<file path="src/rtl/frame_ram_arbiter_pkg.sv">
// rtl/frame_ram_arbiter_pkg.sv - shared widths, defaults and clear FSM encoding
package frame_ram_arbiter_pkg;

    localparam int COLOR_WIDTH  = 8;
    localparam int LOG2NUM_COLS = 10;
    localparam int LOG2NUM_ROWS = 10;
    localparam int FB_COL_W     = 8;
    localparam int FB_ROW_W     = 8;
    localparam int PIX_W        = 3 * COLOR_WIDTH;

    typedef enum logic {
        ST_IDLE  = 1'b0,
        ST_CLEAR = 1'b1
    } clear_state_t;

endpackage

</file>
<file path="src/rtl/frame_ram_arbiter_if.sv">
// rtl/frame_ram_arbiter_if.sv - display, writer, clear and RAM signals of the arbiter
interface frame_ram_arbiter_if
    import frame_ram_arbiter_pkg::*;
#(
    parameter int COL_W = FB_COL_W,
    parameter int ROW_W = FB_ROW_W
);
    logic                     disp_req;
    logic [LOG2NUM_COLS-1:0]  disp_x;
    logic [LOG2NUM_ROWS-1:0]  disp_y;
    logic [COLOR_WIDTH-1:0]   r;
    logic [COLOR_WIDTH-1:0]   g;
    logic [COLOR_WIDTH-1:0]   b;
    logic                     pix_valid;

    logic                     wr_valid;
    logic                     wr_ready;
    logic [COL_W+ROW_W-1:0]   wr_addr;
    logic [PIX_W-1:0]         wr_data;

    logic                     clear_start;
    logic [PIX_W-1:0]         clear_color;
    logic                     clear_busy;
    logic                     clear_done;

    logic [COL_W+ROW_W-1:0]   ram_addr;
    logic                     ram_we;
    logic [PIX_W-1:0]         ram_wdata;
    logic [PIX_W-1:0]         ram_rdata;

    modport slave (
        input  disp_req, disp_x, disp_y, wr_valid, wr_addr, wr_data,
               clear_start, clear_color, ram_rdata,
        output r, g, b, pix_valid, wr_ready, clear_busy, clear_done,
               ram_addr, ram_we, ram_wdata
    );

    modport master (
        output disp_req, disp_x, disp_y, wr_valid, wr_addr, wr_data,
               clear_start, clear_color, ram_rdata,
        input  r, g, b, pix_valid, wr_ready, clear_busy, clear_done,
               ram_addr, ram_we, ram_wdata
    );

endinterface

</file>
<file path="src/rtl/frame_ram_arbiter_clear_seq.sv">
// rtl/frame_ram_arbiter_clear_seq.sv - clear sweep address counter with end-of-sweep pulse
module frame_clear_seq
    import frame_ram_arbiter_pkg::*;
#(
    parameter int AW = FB_COL_W + FB_ROW_W
) (
    input  logic          clk,
    input  logic          reset,
    input  logic          i_restart,
    input  logic          i_advance,
    output logic [AW-1:0] o_addr,
    output logic          o_last,
    output logic          o_done
);
    logic [AW-1:0] r_cnt;
    logic          r_done;

    assign o_addr = r_cnt;
    assign o_last = (r_cnt == '1);
    assign o_done = r_done;

    // Counter wraps to zero after the last write, ready for the next sweep.
    always_ff @(posedge clk or negedge reset) begin
        if (!reset) begin
            r_cnt  <= '0;
            r_done <= 1'b0;
        end else begin
            r_done <= i_advance && o_last && !i_restart;
            if (i_restart) begin
                r_cnt <= '0;
            end else if (i_advance) begin
                r_cnt <= r_cnt + 1'b1;
            end
        end
    end

endmodule

</file>
<file path="src/rtl/frame_ram_arbiter.sv">
// rtl/frame_ram_arbiter.sv - single-port frame RAM arbiter: display read > clear > writer
module frame_ram_arbiter
    import frame_ram_arbiter_pkg::*;
#(
    parameter int COL_W = FB_COL_W,
    parameter int ROW_W = FB_ROW_W
) (
    input  logic               clk,
    input  logic               reset,
    frame_ram_arbiter_if.slave bus
);
    localparam int AW = COL_W + ROW_W;

    clear_state_t      r_state;
    clear_state_t      w_state_nxt;
    logic [PIX_W-1:0]  r_clear_color;
    logic [PIX_W-1:0]  r_pix;
    logic              r_p1_valid;
    logic              r_p1_hit;
    logic              r_pix_valid;

    logic              w_disp_hit;
    logic              w_clear_wr;
    logic              w_wr_ready;
    logic              w_wr_fire;
    logic              w_clear_last;
    logic              w_clear_done;
    logic [AW-1:0]     w_clear_addr;
    logic [AW-1:0]     w_ram_addr;
    logic              w_ram_we;
    logic [PIX_W-1:0]  w_ram_wdata;

    assign w_disp_hit = bus.disp_req
                     && ((bus.disp_x >> COL_W) == '0)
                     && ((bus.disp_y >> ROW_W) == '0);

    // A clear_start cycle never writes: it only restarts the sweep.
    assign w_clear_wr = reset && (r_state == ST_CLEAR) && !bus.clear_start && !w_disp_hit;
    assign w_wr_ready = reset && (r_state == ST_IDLE)  && !bus.clear_start && !w_disp_hit;
    assign w_wr_fire  = bus.wr_valid && w_wr_ready;

    frame_clear_seq #(.AW(AW)) u_clear_seq (
        .clk       (clk),
        .reset     (reset),
        .i_restart (bus.clear_start),
        .i_advance (w_clear_wr),
        .o_addr    (w_clear_addr),
        .o_last    (w_clear_last),
        .o_done    (w_clear_done)
    );

    always_ff @(posedge clk or negedge reset) begin
        if (!reset) begin
            r_state <= ST_IDLE;
        end else begin
            r_state <= w_state_nxt;
        end
    end

    always_comb begin
        w_state_nxt = r_state;
        case (r_state)
            ST_IDLE:  if (bus.clear_start) w_state_nxt = ST_CLEAR;
            ST_CLEAR: begin
                if (bus.clear_start) begin
                    w_state_nxt = ST_CLEAR;
                end else if (w_clear_wr && w_clear_last) begin
                    w_state_nxt = ST_IDLE;
                end
            end
            default:  w_state_nxt = ST_IDLE;
        endcase
    end

    always_comb begin
        w_ram_addr  = '0;
        w_ram_we    = 1'b0;
        w_ram_wdata = '0;
        if (w_disp_hit) begin
            w_ram_addr = {bus.disp_y[ROW_W-1:0], bus.disp_x[COL_W-1:0]};
        end else if (w_clear_wr) begin
            w_ram_addr  = w_clear_addr;
            w_ram_we    = 1'b1;
            w_ram_wdata = r_clear_color;
        end else if (w_wr_fire) begin
            w_ram_addr  = bus.wr_addr;
            w_ram_we    = 1'b1;
            w_ram_wdata = bus.wr_data;
        end
    end

    // Stage 1 tracks the request while the RAM reads; stage 2 captures rdata or black.
    always_ff @(posedge clk or negedge reset) begin
        if (!reset) begin
            r_clear_color <= '0;
            r_p1_valid    <= 1'b0;
            r_p1_hit      <= 1'b0;
            r_pix_valid   <= 1'b0;
            r_pix         <= '0;
        end else begin
            if (bus.clear_start) begin
                r_clear_color <= bus.clear_color;
            end
            r_p1_valid  <= bus.disp_req;
            r_p1_hit    <= w_disp_hit;
            r_pix_valid <= r_p1_valid;
            r_pix       <= (r_p1_valid && r_p1_hit) ? bus.ram_rdata : '0;
        end
    end

    assign bus.r          = r_pix[3*COLOR_WIDTH-1:2*COLOR_WIDTH];
    assign bus.g          = r_pix[2*COLOR_WIDTH-1:COLOR_WIDTH];
    assign bus.b          = r_pix[COLOR_WIDTH-1:0];
    assign bus.pix_valid  = r_pix_valid;
    assign bus.wr_ready   = w_wr_ready;
    assign bus.clear_busy = (r_state == ST_CLEAR);
    assign bus.clear_done = w_clear_done;
    assign bus.ram_addr   = w_ram_addr;
    assign bus.ram_we     = w_ram_we;
    assign bus.ram_wdata  = w_ram_wdata;

endmodule

</file>
<file path="src/flat_wrapper.sv">
// flat-port wrapper written by rule: the top's interface ports become plain ports
module frame_ram_arbiter_flat import frame_ram_arbiter_pkg::*;
#(
    parameter int COL_W = FB_COL_W,
    parameter int ROW_W = FB_ROW_W
)
  (clk, reset, bus_disp_req, bus_disp_x, bus_disp_y, bus_wr_valid, bus_wr_addr, bus_wr_data, bus_clear_start, bus_clear_color, bus_ram_rdata, bus_r, bus_g, bus_b, bus_pix_valid, bus_wr_ready, bus_clear_busy, bus_clear_done, bus_ram_addr, bus_ram_we, bus_ram_wdata);
  frame_ram_arbiter_if #(.COL_W(COL_W), .ROW_W(ROW_W)) bus_i ();
  input  logic clk;
  input  logic reset;
  input wire logic [$bits(bus_i.disp_req)-1:0] bus_disp_req;
  input wire logic [$bits(bus_i.disp_x)-1:0] bus_disp_x;
  input wire logic [$bits(bus_i.disp_y)-1:0] bus_disp_y;
  input wire logic [$bits(bus_i.wr_valid)-1:0] bus_wr_valid;
  input wire logic [$bits(bus_i.wr_addr)-1:0] bus_wr_addr;
  input wire logic [$bits(bus_i.wr_data)-1:0] bus_wr_data;
  input wire logic [$bits(bus_i.clear_start)-1:0] bus_clear_start;
  input wire logic [$bits(bus_i.clear_color)-1:0] bus_clear_color;
  input wire logic [$bits(bus_i.ram_rdata)-1:0] bus_ram_rdata;
  output wire logic [$bits(bus_i.r)-1:0] bus_r;
  output wire logic [$bits(bus_i.g)-1:0] bus_g;
  output wire logic [$bits(bus_i.b)-1:0] bus_b;
  output wire logic [$bits(bus_i.pix_valid)-1:0] bus_pix_valid;
  output wire logic [$bits(bus_i.wr_ready)-1:0] bus_wr_ready;
  output wire logic [$bits(bus_i.clear_busy)-1:0] bus_clear_busy;
  output wire logic [$bits(bus_i.clear_done)-1:0] bus_clear_done;
  output wire logic [$bits(bus_i.ram_addr)-1:0] bus_ram_addr;
  output wire logic [$bits(bus_i.ram_we)-1:0] bus_ram_we;
  output wire logic [$bits(bus_i.ram_wdata)-1:0] bus_ram_wdata;
  assign bus_i.disp_req = bus_disp_req;
  assign bus_i.disp_x = bus_disp_x;
  assign bus_i.disp_y = bus_disp_y;
  assign bus_i.wr_valid = bus_wr_valid;
  assign bus_i.wr_addr = bus_wr_addr;
  assign bus_i.wr_data = bus_wr_data;
  assign bus_i.clear_start = bus_clear_start;
  assign bus_i.clear_color = bus_clear_color;
  assign bus_i.ram_rdata = bus_ram_rdata;
  assign bus_r = bus_i.r;
  assign bus_g = bus_i.g;
  assign bus_b = bus_i.b;
  assign bus_pix_valid = bus_i.pix_valid;
  assign bus_wr_ready = bus_i.wr_ready;
  assign bus_clear_busy = bus_i.clear_busy;
  assign bus_clear_done = bus_i.clear_done;
  assign bus_ram_addr = bus_i.ram_addr;
  assign bus_ram_we = bus_i.ram_we;
  assign bus_ram_wdata = bus_i.ram_wdata;
  frame_ram_arbiter #(.COL_W(COL_W), .ROW_W(ROW_W)) u_core (.clk(clk), .reset(reset), .bus(bus_i));
endmodule
</file>
<file path="config.mk">
export PLATFORM = ihp-sg13g2
export DESIGN_NAME = frame_ram_arbiter_flat
export DESIGN_NICKNAME = d
export VERILOG_FILES = /design/src/rtl/frame_ram_arbiter_pkg.sv /design/src/rtl/frame_ram_arbiter_if.sv /design/src/rtl/frame_ram_arbiter_clear_seq.sv /design/src/rtl/frame_ram_arbiter.sv /design/src/flat_wrapper.sv
export SDC_FILE = /design/constraint.sdc
export NUM_CORES = 1
export LEC_CHECK = 0
export ABC_CLOCK_PERIOD_IN_PS = 3040
export BUFFER_PORTS_ARGS = -buffer_cell sg13g2_buf_1
export CAP_MARGIN = 10
export CORE_MARGIN = 25
export CORE_UTILIZATION = 33
export DETAILED_ROUTE_END_ITERATION = 8
export SLEW_MARGIN = 30
export SYNTH_ARGS = -nofsm -noshare
export SYNTH_HDL_FRONTEND = slang
export SYNTH_SLANG_ARGS = --single-unit
</file>
<file path="constraint.sdc">
create_clock -name clk -period 3.04 [get_ports clk]
set_input_delay 0.608 -clock clk [delete_from_list [all_inputs] [get_ports clk]]
set_output_delay 0.608 -clock clk [all_outputs]
set_load 0.02 [all_outputs]
</file>
<file path="ihp-sg13g2_excerpts/config.mk">
# From ihp-sg13g2/config.mk (excerpt)
# A value set with ?= is a default, which the design's own settings replace.
export DONT_USE_CELLS += \
sg13g2_lgcp_1 \
sg13g2_sighold \
sg13g2_slgcp_1 \
sg13g2_dfrbp_2
export IO_PLACER_V ?= Metal2
export IO_PLACER_H ?= Metal3
export MIN_ROUTING_LAYER    ?= Metal2
export MAX_ROUTING_LAYER    ?= Metal5
</file>
<file path="ihp-sg13g2_excerpts/tech.lef">
# From ihp-sg13g2/lef/sg13g2_tech.lef (excerpt)
LAYER Metal1
  TYPE ROUTING ;
  DIRECTION HORIZONTAL ;
  PITCH 0.42 ;
  WIDTH 0.16 ;
END Metal1
LAYER Metal2
  TYPE ROUTING ;
  DIRECTION VERTICAL ;
  PITCH 0.48 ;
  WIDTH 0.20 ;
END Metal2
LAYER Metal3
  TYPE ROUTING ;
  DIRECTION HORIZONTAL ;
  PITCH 0.42 ;
  WIDTH 0.20 ;
END Metal3
LAYER Metal4
  TYPE ROUTING ;
  DIRECTION VERTICAL ;
  PITCH 0.48 ;
  WIDTH 0.20 ;
END Metal4
LAYER Metal5
  TYPE ROUTING ;
  DIRECTION HORIZONTAL ;
  PITCH 0.42 ;
  WIDTH 0.20 ;
END Metal5
# From ihp-sg13g2/lef/sg13g2_stdcell.lef (excerpt)
SITE CoreSite
  CLASS CORE ;
  SIZE 0.48 BY 3.78 ;
END CoreSite
</file>
<file path="ihp-sg13g2_excerpts/setRC.tcl">
# From ihp-sg13g2/setRC.tcl (excerpt)
# Resistance in kohm and capacitance in pF, per um of wire. Final timing uses extracted values instead.
set_layer_rc -layer Metal2 -resistance 2.53519E-03 -capacitance 1.69121E-04
set_layer_rc -layer Metal3 -resistance 1.54329E-03 -capacitance 1.82832E-04
set_layer_rc -layer Metal4 -resistance 6.31424E-04 -capacitance 1.66454E-04
set_layer_rc -layer Metal5 -resistance 6.84051E-04 -capacitance 8.57431E-05
set_wire_rc -signal -resistance 2.07259E-03 -capacitance 1.73072E-04
set_wire_rc -clock -resistance 2.48603E-03 -capacitance 1.44812E-04
</file>
<file path="ihp-sg13g2_excerpts/cells.lib">
/* Excerpt of the cell library that the flow read, with its values unchanged. Cells: for some kinds
   of gate, the type with the most instances after synthesis of run 1. It also covers part of the
   worst setup path after synthesis of run 1. Delay tables are given for some arcs of that path, cut
   to the rows and columns near its slews and loads. Where several tables fit an arc's edges, the
   slowest sets its delay; tables that set no delay on this path are left out. The other tables are
   samples, cut to their first index points. Other cells, attributes and tables are omitted. */
/* ihp-sg13g2/lib/sg13g2_stdcell_typ_1p20V_25C.lib */
library (sg13g2_stdcell_typ_1p20V_25C) {
  delay_model : table_lookup;
  capacitive_load_unit (1,pf);
  leakage_power_unit : "1pW";
  time_unit : "1ns";
  voltage_unit : "1V";
  input_threshold_pct_fall : 50;
  input_threshold_pct_rise : 50;
  nom_temperature : 25;
  nom_voltage : 1.2;
  output_threshold_pct_fall : 50;
  output_threshold_pct_rise : 50;
  slew_lower_threshold_pct_fall : 20;
  slew_lower_threshold_pct_rise : 20;
  slew_upper_threshold_pct_fall : 80;
  slew_upper_threshold_pct_rise : 80;
  operating_conditions (sg13g2_stdcell_typ_1p20V_25C) {
    process : 1;
    temperature : 25;
    voltage : 1.2;
  }
  power_lut_template (POWER_7x7ds1) {
    variable_1 : input_transition_time;
    variable_2 : total_output_net_capacitance;
  }
  lu_table_template (TIMING_DELAY_7x7ds1) {
    variable_1 : input_net_transition;
    variable_2 : total_output_net_capacitance;
  }
  power_lut_template (passive_POWER_7x1ds1) {
    variable_1 : input_transition_time;
  }
  cell (sg13g2_a21oi_2) {
    area : 14.5152;
    pin (Y) {
      direction : "output";
      function : "!((A1*A2)+B1)";
      timing () {
        related_pin : "B1";
        timing_sense : negative_unate;
        timing_type : combinational;
        when : "(A1 * !A2)";
        cell_rise (TIMING_DELAY_7x7ds1) {
          index_1 ("0.0186, 0.0966");
          index_2 ("0.001, 0.0468");
          values ( \
            "0.0401992, 0.177198", \
            "0.0660543, 0.212434" \
          );
        }
      }
    }
    pin (A1) {
      direction : "input";
      capacitance : 0.00581304;
      rise_capacitance : 0.00575811;
      fall_capacitance : 0.00586796;
    }
    pin (A2) {
      direction : "input";
      capacitance : 0.00608028;
      rise_capacitance : 0.00617136;
      fall_capacitance : 0.0059892;
    }
    pin (B1) {
      direction : "input";
      capacitance : 0.00564011;
      rise_capacitance : 0.00578165;
      fall_capacitance : 0.00549856;
    }
  }
  cell (sg13g2_buf_2) {
    area : 9.072;
    pin (X) {
      direction : "output";
      function : "A";
      timing () {
        related_pin : "A";
        timing_sense : positive_unate;
        timing_type : combinational;
        cell_fall (TIMING_DELAY_7x7ds1) {
          index_1 ("0.0186, 0.0966, 0.174");
          index_2 ("0.001, 0.0468");
          values ( \
            "0.0610477, 0.122568", \
            "0.0973287, 0.160149", \
            "0.121182, 0.185907" \
          );
        }
      }
    }
    pin (A) {
      direction : "input";
      capacitance : 0.00261926;
      rise_capacitance : 0.002663;
      fall_capacitance : 0.00257552;
    }
  }
  cell (sg13g2_buf_4) {
    area : 14.5152;
    pin (X) {
      direction : "output";
      function : "A";
      timing () {
        related_pin : "A";
        timing_sense : positive_unate;
        timing_type : combinational;
        cell_fall (TIMING_DELAY_7x7ds1) {
          index_1 ("0.0186, 0.0966");
          index_2 ("0.001, 0.0936");
          values ( \
            "0.0624446, 0.126646", \
            "0.0998451, 0.165055" \
          );
        }
      }
    }
    pin (A) {
      direction : "input";
      capacitance : 0.00370215;
      rise_capacitance : 0.0038592;
      fall_capacitance : 0.00354511;
    }
  }
  cell (sg13g2_dfrbpq_1) {
    area : 48.9888;
    cell_leakage_power : 510.516;
    pin (Q) {
      direction : "output";
      function : "IQ";
    }
    pin (CLK) {
      direction : "input";
      capacitance : 0.00276968;
      rise_capacitance : 0.00296935;
      fall_capacitance : 0.00253673;
      internal_power () {
        rise_power (passive_POWER_7x1ds1) {
          index_1 ("0.0186, 0.0966");
          values ( \
            "0.0110468, 0.0106605" \
          );
        }
      }
    }
    pin (D) {
      direction : "input";
      capacitance : 0.00141962;
      rise_capacitance : 0.00140953;
      fall_capacitance : 0.00142972;
    }
    pin (RESET_B) {
      direction : "input";
      capacitance : 0.00508666;
      rise_capacitance : 0.00509659;
      fall_capacitance : 0.00507838;
    }
    ff (IQ,IQN) {
      clear : "RESET_B'";
      clocked_on : "CLK";
      next_state : "D";
    }
  }
  cell (sg13g2_inv_1) {
    area : 5.4432;
    cell_leakage_power : 63.0032;
    pin (Y) {
      direction : "output";
      function : "!(A)";
    }
    pin (A) {
      direction : "input";
      capacitance : 0.00286745;
      rise_capacitance : 0.0029192;
      fall_capacitance : 0.00281571;
    }
  }
  cell (sg13g2_nand2b_1) {
    area : 9.072;
    pin (Y) {
      direction : "output";
      function : "!(!A_N*B)";
      timing () {
        related_pin : "A_N";
        timing_sense : positive_unate;
        timing_type : combinational;
        cell_fall (TIMING_DELAY_7x7ds1) {
          index_1 ("0.0186, 0.0966");
          index_2 ("0.001, 0.0234, 0.039");
          values ( \
            "0.0626503, 0.158686, 0.222765", \
            "0.0948581, 0.191487, 0.25572" \
          );
        }
      }
    }
    pin (A_N) {
      direction : "input";
      capacitance : 0.00224218;
      rise_capacitance : 0.0022721;
      fall_capacitance : 0.00221226;
    }
    pin (B) {
      direction : "input";
      capacitance : 0.00302537;
      rise_capacitance : 0.00314371;
      fall_capacitance : 0.00290704;
    }
  }
  cell (sg13g2_nand3_1) {
    area : 9.072;
    cell_leakage_power : 87.1848;
    pin (Y) {
      direction : "output";
      function : "!(A*B*C)";
      internal_power () {
        related_pin : "C";
        rise_power (POWER_7x7ds1) {
          index_1 ("0.0186, 0.0966, 0.174");
          index_2 ("0.001, 0.0234");
          values ( \
            "0.00232837, 0.00234017", \
            "0.00211818, 0.00223454", \
            "0.00217747, 0.0021787" \
          );
        }
      }
    }
    pin (A) {
      direction : "input";
      capacitance : 0.00287977;
      rise_capacitance : 0.00291574;
      fall_capacitance : 0.0028438;
    }
    pin (B) {
      direction : "input";
      capacitance : 0.00300949;
      rise_capacitance : 0.00311491;
      fall_capacitance : 0.00290407;
    }
    pin (C) {
      direction : "input";
      capacitance : 0.00297917;
      rise_capacitance : 0.00310025;
      fall_capacitance : 0.00285809;
    }
  }
  cell (sg13g2_o21ai_1) {
    area : 9.072;
    cell_leakage_power : 126.64;
    pin (Y) {
      direction : "output";
      function : "!((A1+A2)*B1)";
      timing () {
        related_pin : "A2";
        timing_sense : negative_unate;
        timing_type : combinational;
        cell_rise (TIMING_DELAY_7x7ds1) {
          index_1 ("0.0186, 0.0966");
          index_2 ("0.001, 0.0234");
          values ( \
            "0.0584838, 0.216364", \
            "0.0878974, 0.251992" \
          );
        }
      }
    }
    pin (A1) {
      direction : "input";
      capacitance : 0.00337155;
      rise_capacitance : 0.00346418;
      fall_capacitance : 0.00327892;
    }
    pin (A2) {
      direction : "input";
      capacitance : 0.0033406;
      rise_capacitance : 0.00352754;
      fall_capacitance : 0.00315366;
    }
    pin (B1) {
      direction : "input";
      capacitance : 0.00320963;
      rise_capacitance : 0.00329962;
      fall_capacitance : 0.00311964;
    }
  }
}
</file>
==> Word-level counts from Yosys, hierarchy flattened <==
Cells that the tools add are included.
{ "word_totals": {"reg_bits": 69, "in_bits": 113, "out_inout_bits": 69, "wordCells": 44} }
{ "classes": {"mux": 16, "n_bitwise": 1, "eq_ne": 1, "n_addsub": 1, "n_reduce_logical": 17} }
{ "ops": {"columns": ["cell", "count"], "rows": [
  ["24-bit two-way mux", 4],
  ["16-bit two-way mux", 5],
  ["10-bit zero test", 2],
  ["16-bit by 1-bit adder with 16-bit output, second input constant", 1],
  ["16-bit == test, second input constant", 1],
  ["1-bit logical AND", 12],
  ["1-bit two-way mux", 6],
  ["1-bit zero test", 2],
  ["1-bit case mux with 2 select lines", 1],
  ["2-bit nonzero test", 1],
  ["1-bit inverter", 1]
]} }

==> Depth between registers and ports, before layout <==
Gate-level depths: netlist of run 1.
{ "depth": {"ltp_word": 9, "ltp_mapped": 7, "mapped_depth_nobuf": 4} }

==> Cells and area by module <==
From an unflattened synthesis of run 1, not the netlist that was laid out.
{ "unflattened": {"hier_cells": 331, "hier_area_um2": 6334.4} }
{ "modules_own_cells": {"columns": ["module", "cells_per_inst", "seq_area_each_um2", "area_each_um2", "instances"], "rows": [
  ["frame_ram_arbiter", 234, 2547.4, 4654.2, 1],
  ["frame_clear_seq", 97, 832.8, 1680.1, 1]
]} }

==> Least setup slack after synthesis of run 1 <==
OpenSTA, ideal clock, no wires.
{ "synth_path": {"path_type": "in2out", "start": "in bus_clear_start", "end": "out bus_ram_wdata[10]", "t_arrival_ns": 1.363, "n_path_buf": 3, "path_slack_ns": 1.069, "required_ns": 2.432, "cell_stages": 7, "cell_sequence": "buf_4 > nand2b_1 > a21oi_2 > nand3_1 > buf_2 > buf_4 > o21ai_1"} }
{ "synth_between": {"elab_chain_len": 7, "word_cells_on_any_way": 9, "cone_classes": "mux: 3; reduce/logical: 6"} }
{ "synth_rtl": {"columns": ["element", "line", "source"], "rows": [
  ["start, declared", "flat_wrapper.sv:17", "input wire logic [$bits(bus_i.clear_start)-1:0] bus_clear_start;"],
  ["1-bit zero test (*)", "frame_ram_arbiter.sv:38, frame_ram_arbiter.sv:39", null],
  ["1-bit logical AND (2 in a row)", "frame_ram_arbiter.sv:39", "assign w_wr_ready = reset && (r_state == ST_IDLE) && !bus.clear_start && !w_disp_hit;"],
  ["1-bit logical AND", "frame_ram_arbiter.sv:40", "assign w_wr_fire = bus.wr_valid && w_wr_ready;"],
  ["24-bit two-way mux", "frame_ram_arbiter.sv:85", "end else if (w_wr_fire) begin"],
  ["24-bit two-way mux (*)", "frame_ram_arbiter.sv:81", "end else if (w_clear_wr) begin"],
  ["24-bit two-way mux (*)", "frame_ram_arbiter.sv:79", "if (w_disp_hit) begin"],
  ["end, declared", "flat_wrapper.sv:29", "output wire logic [$bits(bus_i.ram_wdata)-1:0] bus_ram_wdata;"]
]} }
Mark *: on every way between the ends. The rest lies on a longest branch, timed or not.

==> Worst setup path in the final report of run 1 <==
{ "layout_path": {"start": "in reset", "end": "out bus_ram_wdata[7]"} }
{ "layout_between": {"elab_chain_len": 7, "word_cells_on_any_way": 10, "cone_classes": "mux: 3; reduce/logical: 7"} }
{ "layout_rtl": {"columns": ["element", "line", "source"], "rows": [
  ["start, declared", "flat_wrapper.sv:10", "input logic reset;"],
  ["1-bit logical AND (3 in a row)", "frame_ram_arbiter.sv:39", null],
  ["1-bit logical AND", "frame_ram_arbiter.sv:40", null],
  ["24-bit two-way mux", "frame_ram_arbiter.sv:85", null],
  ["24-bit two-way mux (*)", "frame_ram_arbiter.sv:81", null],
  ["24-bit two-way mux (*)", "frame_ram_arbiter.sv:79", null]
]} }
Marked as above.

==> The excerpt's cells in the synthesized netlist of run 1 <==
{ "synth_cells_by_type": {"columns": ["cell_type", "count", "total_area_um2"], "rows": [
  ["dfrbpq_1", 69, 3380.2],
  ["nand3_1", 64, 580.6],
  ["o21ai_1", 34, 308.4],
  ["inv_1", 29, 157.9],
  ["buf_2", 9, 81.6],
  ["buf_4", 3, 43.5],
  ["a21oi_2", 1, 14.5],
  ["nand2b_1", 1, 9.1],
  ["types not in the excerpt (20)", 165, 1805.3],
  ["total", 375, 6381.2]
]} }

==> Cell delays on the worst setup path before layout of run 1 <==
OpenSTA, ideal clock, no wires.
{ "synth_launch": {"path_type": "in2out", "port_arrival_ns": 0.6080} }
{ "synth_path_arcs": {"columns": ["cell_type", "pins", "edges", "in_slew_ns", "fanout", "output_load_pF", "cell_delay_ns", "out_arrival_ns"], "rows": [
  ["buf_4", "A -> X", "fall -> fall", 0.0000, 10, 0.0271, 0.0716, 0.6796],
  ["nand2b_1", "A_N -> Y", "fall -> fall", 0.0348, 1, 0.0055, 0.0887, 0.7682],
  ["a21oi_2", "B1 -> Y", "fall -> rise", 0.0472, 6, 0.0149, 0.0924, 0.8606],
  ["nand3_1", "C -> Y", "rise -> fall", 0.0907, 1, 0.0026, 0.0908, 0.9515],
  ["buf_2", "A -> X", "fall -> fall", 0.0646, 7, 0.0229, 0.1122, 1.0636],
  ["buf_4", "A -> X", "fall -> fall", 0.0484, 10, 0.0315, 0.0980, 1.1617],
  ["o21ai_1", "A2 -> Y", "fall -> rise", 0.0394, 1, 0.0200, 0.2016, 1.3633]
]} }
{ "synth_capture": {"t_arrival_ns": 1.3633, "required_ns": 2.4320, "path_slack_ns": 1.0687} }

==> flow_summary.ini, run 1 <==
[flow_run]
total_of_max_cap_violations = 0

[power_and_ir_drop]
p_int_mw = 1.73
power_frac_comb_pct = 6.9
clkPwrFrac_pct = 32.0
total_power_mw = 2.08
power_density_nw_per_um2 = 253
leakage_power_nw = 696
seq_power_share_pct = 61.1
net-switching-power_uw = 353
power_switching_share_pct = 17.0
vdd_drop_max_v = 0.00508

[grt]
grt_pass1_wl_um = 26100
global_route.overflow_total = 0
grt_usage_pct = 6.57
antenna_violations_before_repair = 0
first_global_vias = 3476
grt_start_max_net_pins = 17

[setup_path]
worst_r2r_startpoint = u_core.bus.clear_busy
worstPathBufferInverterCount = 3
worstSetupEndpointType = primary output
crit_top_cell = sg13g2_buf_1
critical_path.startpoint_type = input port
timing_worst_setup_path_type = in -> out
cp-startpoint = reset
critical-path-slowest-cell = sg13g2_nand3_1
cp_num_cells = 7
timing.critical_path.required_ps = 2430
worst_r2r_path_depth = 7
critical_path_sink = bus_ram_wdata[7]
crit_arrival_ps = 1900
worstPathCellList = buf_1 -> nand2b_1 -> a21oi_2 -> nand3_1 -> buf_1 -> o21ai_1 -> buf_1
cp_top_delay_family = buffers and inverters
r2r_slack_ps = 1470
critPathMaxFanout = 8
critical_path.reg2reg.endpoint = u_core.u_clear_seq.o_addr[10]
critical-path-max-stage-delay_ps = 380

[sta]
fin_worst_hold_slack_ps = 208
final_hold_viol_count = 0
layout_min_cycle_time_ps = 2510
fin_setup_tns_ps = 0
finalClockSkew_ps = 10.6
worstMarginPinSlew_ps = 394
finalMaxSlewViolations = 0
setup_viol_count_final = 0
max_freq_mhz = 398
setup_slack_ps = 528
maxSlewHeadroom_pct = 84.3
number_of_max_fanout_violations_in_the_final_report = 1
unrepaired_setup_endpoints_after_global_routing = no
layout_worst_path_cycle_share_pct = 82.6

[logic_synthesis]
seq_area_frac_synth_pct = 53.0
synth.net_count = 488
syn-cell-area_sq_um = 6380
synth_area_per_cell_sq_um = 17.0
yosys_most_used_dff = sg13g2_dfrbpq_1
number_of_flip_flops_and_latches_in_the_synthesized_netlist = 69
count_of_unique_library_cells_instantiated_by_yosys = 28
yosysWarnings = 1
synthesis.instances = 375

[cts]
clock-sinks = 69
cts_hold_buffers = 0
postCtsSetupRepairBufs = 0
tritoncts = done
cts_made_buffers = 17
cell_chosen_for_the_clock_root = sg13g2_buf_4
cts.repair.resized = 0
worstSkewPairLatency_ps = 340
clk_pin_slew_ps = 30
max-clock-path-buffers = 2
ctsHtreeMaxLevel = 4

[placement]
finalWeightedCongestion = 0.624
place.port_buffers = 181
dpl.hpwl_um = 15000
dp.cells = 571
dp_slack_ps = 498
detailed_place.area_sq_um = 7770

[floorplan]
number_of_tapcells = 0
num_io_pins = 182
core-area_sq_um = 18800
die_area_sq_um = 35700
chipHeight_um = 189
floorplan.rows = 36
initial_utilization_pct = 33.9
die_width_um = 189

[detailed_routing]
drcViolationCount = 0
wl_metal4_um = 123
wl_um = 17900
final_antenna_net_count = 0
firstDrtPassIters = 4
wl_per_cell_um = 29.8
metal2_length_um = 9290
avgViaCountPerCell = 5.61
drt_iter0_drcs = 115
metal3RoutedLength_um = 8460
vias = 3359

[outcome]
result_of_the_run = complete, but fails checks
failing_checks = fanout limit

[cells_and_area]
finish.instance_area_sq_um = 8220
post-route-util_pct = 43.7
area_growth_pct = 28.9
layout.cells.most_common_list = 225 x sg13g2_buf_1, 69 x sg13g2_dfrbpq_1, 64 x sg13g2_nand3_1
finalNonFillerCells = 599
num_antenna_cells = 0
final_layout_net_count = 703
n_fill_cell = 1186
drive_gt1_share_pct = 3.84
layout.cells.most_common = sg13g2_buf_1

[min_path]
hold_path_class = reg -> reg
## sequential cells by signal (all words and copies together) (netlist names)
name	cells
u_core.r_clear_color	24
u_core.r_pix	24
u_core.u_clear_seq.o_addr	16
u_core.bus.clear_busy	1
u_core.bus.pix_valid	1
u_core.r_p1_hit	1
u_core.r_p1_valid	1
u_core.u_clear_seq.o_done	1
## cells in the mapped netlist, types with 3 or more instances
cell type         n  area share, %
sg13g2_inv_1     29            2.5
sg13g2_nand3b_1   3           0.60
sg13g2_and4_1     5            1.1
sg13g2_mux2_1    28            8.0
sg13g2_or3_1      5            1.0
sg13g2_nor2b_1    4           0.57
sg13g2_nand4_1   18            3.1
sg13g2_nor3_1     3           0.43
sg13g2_a21oi_1   13            1.8
sg13g2_dfrbpq_1  69             53
sg13g2_buf_1     18            2.0
sg13g2_nand3_1   64            9.1
sg13g2_o21ai_1   34            4.8
sg13g2_and2_1    28            4.0
sg13g2_buf_4      3           0.68
sg13g2_buf_2      9            1.3
sg13g2_nor2_1     6           0.68
sg13g2_nand2_1   24            2.7
## logic make-up (layout without fill, tap and decap cells)
logic type | after synthesis | after routing | synth area share [%]
buffers and inverters | 59 | 283 | 6.48
AND/OR/NAND/NOR | 168 | 168 | 25.0
XOR/XNOR | 1 | 1 | 0.227
multiplexers | 28 | 28 | 7.96
flip-flops | 69 | 69 | 53.0
AO/OA/AOI/OAI | 50 | 50 | 7.31
## routing by layer
metal,vias to the layer above,part of all wire [%],GRT usage [%]
Metal1,1792,-,-
Metal4,0,0.69,0
Metal5,-,0,0
Metal3,49,47,11.1
Metal2,1518,52,15.7
## power by group through the flow
stage / Clock (mW) / Combinational [mW] / Sequential [mW]
after detailed placement: 0 / 0.145 / 1.28
final: 0.667 / 0.144 / 1.27
after CTS: 0.677 / 0.146 / 1.27
after global placement: 0 / 0.141 / 1.28
after global routing: 0.715 / 0.160 / 1.27
after floorplan: 0 / 0.0704 / 1.28
## worst register-to-register path: cells and delay by family, from the launching register on
family / cells / stage delay [ps]
AO/OA/AOI/OAI: 1 / 220
buffers and inverters: 3 / 580
flip-flops: 1 / 210
multiplexers: 1 / 190
AND/OR/NAND/NOR: 2 / 250
## final cells by class
type                    count  area, sq um  area share, %
multi-input cells         247         2590           31.5
clock inverters            11         59.9          0.728
inverters                  29          158           1.92
clock buffers              17          392           4.77
repair buffers            226         1650           20.0
flip-flops and latches     69         3380           41.1
## worst min path at each step
| stage | from | end | slack (ps) | depth (start not counted) |
|---|---|---|---|---|
| 5_1_grt | u_core.r_p1_valid | u_core.bus.pix_valid | 220 | 0 |
| 3_5_place_dp | u_core.r_p1_valid | u_core.bus.pix_valid | 200 | 0 |
| 3_3_place_gp | u_core.r_p1_valid | u_core.bus.pix_valid | 190 | 0 |
| 4_1_cts | u_core.r_p1_valid | u_core.bus.pix_valid | 210 | 0 |
| 2_1_floorplan | u_core.r_p1_valid | u_core.bus.pix_valid | 190 | 0 |
| 6_report | u_core.r_p1_valid | u_core.bus.pix_valid | 210 | 0 |
Note: power is estimated with default switching activity, not from simulation.
==> run 2: changes to the inputs <==
Settings changed: ABC_CLOCK_PERIOD_IN_PS 3040 to 2100.
Clock period 3.04 ns to 2.1 ns, I/O delays scaled along.
==> flow_summary.ini, run 2 (synthesized netlist as in run 1, its figures left out) <==
[floorplan]
die_area_sq_um = 35700
core-area_sq_um = 18800
initial_utilization_pct = 33.9
chipHeight_um = 189
num_io_pins = 182
die_width_um = 189
number_of_tapcells = 0
floorplan.rows = 36

[setup_path]
critical-path-slowest-cell = sg13g2_buf_1
worstPathCellList = buf_1 -> nor2b_2 -> a21oi_2 -> buf_1 -> buf_1 -> buf_2 -> nand4_1 -> nand3_1 -> buf_1
critical-path-max-stage-delay_ps = 170
crit_arrival_ps = 1530
critPathMaxFanout = 8
cp_top_delay_family = buffers and inverters
timing_worst_setup_path_type = in -> out
worstPathBufferInverterCount = 5
worstSetupEndpointType = primary output
crit_top_cell = sg13g2_buf_1
timing.critical_path.required_ps = 1680
critical_path.startpoint_type = input port

[sta]
number_of_max_fanout_violations_in_the_final_report = 1
layout_min_cycle_time_ps = 1950
worstMarginPinSlew_ps = 333
maxSlewHeadroom_pct = 86.7
setup_viol_count_final = 0
max_freq_mhz = 514
finalMaxSlewViolations = 0
final_hold_viol_count = 0
fin_setup_tns_ps = 0
finalClockSkew_ps = 2.95
layout_worst_path_cycle_share_pct = 92.7
unrepaired_setup_endpoints_after_global_routing = no

[cts]
max-clock-path-buffers = 2
ctsHtreeMaxLevel = 4
cts_made_buffers = 17
worstSkewPairLatency_ps = 330
clock-sinks = 69
cts_hold_buffers = 0
cell_chosen_for_the_clock_root = sg13g2_buf_4
tritoncts = done
postCtsSetupRepairBufs = 0
cts.repair.resized = 0
clk_pin_slew_ps = 30

[cells_and_area]
layout.cells.most_common = sg13g2_buf_1
drive_gt1_share_pct = 4.15
layout.cells.most_common_list = 227 x sg13g2_buf_1, 69 x sg13g2_dfrbpq_1, 64 x sg13g2_nand3_1
area_growth_pct = 29.5
finalNonFillerCells = 602
num_antenna_cells = 0
final_layout_net_count = 706
finish.instance_area_sq_um = 8260

[detailed_routing]
metal2_length_um = 9260
wl_per_cell_um = 29.8
firstDrtPassIters = 4
wl_um = 17900
avgViaCountPerCell = 5.59
vias = 3365
wl_metal4_um = 164
drcViolationCount = 0
metal3RoutedLength_um = 8510
final_antenna_net_count = 0
drt_iter0_drcs = 204

[power_and_ir_drop]
leakage_power_nw = 699
power_density_nw_per_um2 = 365
vdd_drop_max_v = 0.00536

[flow_run]
total_of_max_cap_violations = 0

[outcome]
failing_checks = fanout limit
result_of_the_run = complete, but fails checks

[placement]
detailed_place.area_sq_um = 7800
finalWeightedCongestion = 0.620
place.port_buffers = 181
dp.cells = 574
dpl.hpwl_um = 15100

[grt]
grt_pass1_wl_um = 26500
global_route.overflow_total = 0
grt_usage_pct = 6.70
first_global_vias = 3561
antenna_violations_before_repair = 0
grt_start_max_net_pins = 17

[min_path]
hold_path_class = in -> reg
## run 2: changes by cell type in the layout (fill, tap and decap cells not counted)
cell            change
sg13g2_nor2b_1      -1
sg13g2_buf_1        +2
sg13g2_buf_2        +1
sg13g2_nor2b_2      +1
sg13g2_buf_8        +1
sg13g2_buf_4        -1
## run 2: report_power, final
group | internal [mW] | switching [mW]
Sequential | 1.82 | 0.0191
Clock | 0.589 | 0.377
Combinational | 0.0929 | 0.118
Total | 2.50 | 0.514
## run 2: final timing paths
kind	startpoint	end	slack [ps]	depth (start not counted)
max in group asynchronous	reset	u_core.r_pix[20]	930	5
hold reg to reg	u_core.r_p1_valid	u_core.bus.pix_valid	230	0
min in group asynchronous	reset	u_core.u_clear_seq.o_addr[10]	490	2
setup / recovery	bus_disp_req	bus_ram_addr[8]	150	9
hold / removal	bus_disp_req	u_core.r_p1_valid	200	1
setup reg to reg	u_core.bus.clear_busy	u_core.u_clear_seq.o_addr[5]	770	6
## run 2: per-layer routing
metal	vias up	global-route usage (%)	share of wire, %
Metal5	-	0	0
Metal3	43	11.2	47
Metal2	1521	16.1	52
Metal4	0	0	0.91
Metal1	1801	-	-
## run 2: cell type report
| cell class | instances | area (sq um) |
|---|---|---|
| clock buffer | 17 | 392 |
| clock inverter | 11 | 59.9 |
| fill | 1160 | 10600 |
| inverter | 29 | 158 |
| multi-input combinational | 247 | 2590 |
| sequential | 69 | 3380 |
| timing repair buffer | 229 | 1680 |
## run 2: worst reg2reg max path, stage delays in order, from the launching register on
cell and delay (ps):
sg13g2_dfrbpq_1 240, sg13g2_buf_1 200, sg13g2_nand2_1 100, sg13g2_a21o_1 230
sg13g2_buf_1 190, sg13g2_or3_1 160, sg13g2_a21oi_1 80
## run 2: per-stage QoR
step                worst slack, ps  hold slack (ps)  util [%]  power (mW)
global route                   27.3              150      43.9        3.12
global placement                142              218      41.5        2.06
floorplan                       505              192         -        1.96
CTS                            70.7              176      43.9        3.04
finish                          153              198      43.9        3.02
detailed placement             84.8              208      41.5        2.07
==> run 3: changes to the inputs <==
Settings changed: CORE_ASPECT_RATIO set to 0.9.
==> flow_summary.ini, run 3 (synthesized netlist as in run 1, its figures left out) <==
[floorplan]
initial_utilization_pct = 34.0
floorplan.rows = 34
number_of_tapcells = 0
die_area_sq_um = 35800
num_io_pins = 182
core-area_sq_um = 18800
chipHeight_um = 182
die_width_um = 197

[placement]
dp.cells = 578
place.port_buffers = 181
dpl.hpwl_um = 15100
finalWeightedCongestion = 0.629
detailed_place.area_sq_um = 7820

[cells_and_area]
layout.cells.most_common_list = 232 x sg13g2_buf_1, 69 x sg13g2_dfrbpq_1, 64 x sg13g2_nand3_1
layout.cells.most_common = sg13g2_buf_1
drive_gt1_share_pct = 3.80
finalNonFillerCells = 606
n_fill_cell = 1140
finish.instance_area_sq_um = 8630
final_layout_net_count = 710
area_growth_pct = 35.3
post-route-util_pct = 46.0
num_antenna_cells = 0

[cts]
cts_made_buffers = 17
clk_pin_slew_ps = 30
cts.repair.resized = 0
worstSkewPairLatency_ps = 300
tritoncts = done
ctsHtreeMaxLevel = 4
cell_chosen_for_the_clock_root = sg13g2_buf_8
cts_hold_buffers = 0
max-clock-path-buffers = 2
postCtsSetupRepairBufs = 0
clock-sinks = 69

[grt]
global_route.overflow_total = 0
grt_pass1_wl_um = 26200
grt_start_max_net_pins = 17
antenna_violations_before_repair = 0
first_global_vias = 3413
grt_usage_pct = 6.68

[outcome]
failing_checks = fanout limit
result_of_the_run = complete, but fails checks

[power_and_ir_drop]
vdd_drop_max_v = 0.00935
total_power_mw = 3.68
power_density_nw_per_um2 = 426
leakage_power_nw = 679

[min_path]
hold_path_class = reg -> reg

[setup_path]
critical-path-max-stage-delay_ps = 190
worstPathCellList = buf_1 -> nor2b_1 -> a21oi_2 -> buf_1 -> buf_1 -> nand4_1 -> nand3_1 -> buf_1
worstPathBufferInverterCount = 4
critPathMaxFanout = 8
timing.critical_path.required_ps = 1680
worstSetupEndpointType = primary output
cp_top_delay_family = buffers and inverters
critical_path.startpoint_type = input port
timing_worst_setup_path_type = in -> out
crit_arrival_ps = 1460
crit_top_cell = sg13g2_buf_1
critical-path-slowest-cell = sg13g2_buf_1

[sta]
finalClockSkew_ps = 10.0
unrepaired_setup_endpoints_after_global_routing = no
final_hold_viol_count = 0
worstMarginPinSlew_ps = 295
max_freq_mhz = 531
layout_min_cycle_time_ps = 1880
setup_viol_count_final = 0
finalMaxSlewViolations = 0
number_of_max_fanout_violations_in_the_final_report = 1
fin_setup_tns_ps = 0
maxSlewHeadroom_pct = 88.2
layout_worst_path_cycle_share_pct = 89.7

[detailed_routing]
wl_um = 18200
drt_iter0_drcs = 141
wl_per_cell_um = 30.0
vias = 3351
final_antenna_net_count = 0
avgViaCountPerCell = 5.53
drcViolationCount = 0
firstDrtPassIters = 4

[flow_run]
total_of_max_cap_violations = 0
run 3: path summary, 6_finish.rpt:
path / from / cells past startpoint / endpoint / slack [ps]
worst min-delay path: u_core.r_p1_valid / 0 / u_core.bus.pix_valid / 210
max in group asynchronous: reset / 6 / u_core.u_clear_seq.o_addr[7] / 720
min in group asynchronous: reset / 2 / u_core.r_pix[7] / 500
worst max register to register: u_core.bus.clear_busy / 7 / u_core.u_clear_seq.o_addr[10] / 510
worst min register to register: u_core.r_p1_valid / 0 / u_core.bus.pix_valid / 210
worst max-delay path: bus_disp_req / 8 / bus_ram_addr[8] / 220
run 3: final cells by class:
cell class / count / area (sq um) / area share (%)
inverter: 29 / 158 / 1.83
timing repair buffer: 233 / 1700 / 19.7
sequential: 69 / 3380 / 39.2
clock buffer: 17 / 749 / 8.68
clock inverter: 11 / 59.9 / 0.694
multi-input combinational: 247 / 2590 / 30.0
run 3: stage by stage:
| stage | hold WS, ps | setup slack, ps |
|---|---|---|
| after floorplan | 192 | 505 |
| after global placement | 195 | 251 |
| after detailed placement | 196 | 210 |
| after CTS | 201 | 205 |
| after global routing | 200 | 95.0 |
| final | 205 | 217 |
run 3: power breakdown:
part           switching, mW  internal [mW]  total, mW
Sequential            0.0197           1.82       1.84
Combinational          0.118         0.0933      0.211
Clock                  0.470           1.15       1.62
Total                  0.607           3.07       3.68
run 3: metal layers:
metal	GRT usage (%)	vias to the layer above	wire (um)
Metal3	11.1	44	8560
Metal4	0	2	159
Metal1	-	1810	-
Metal2	16.1	1495	9460
Metal5	0	-	7
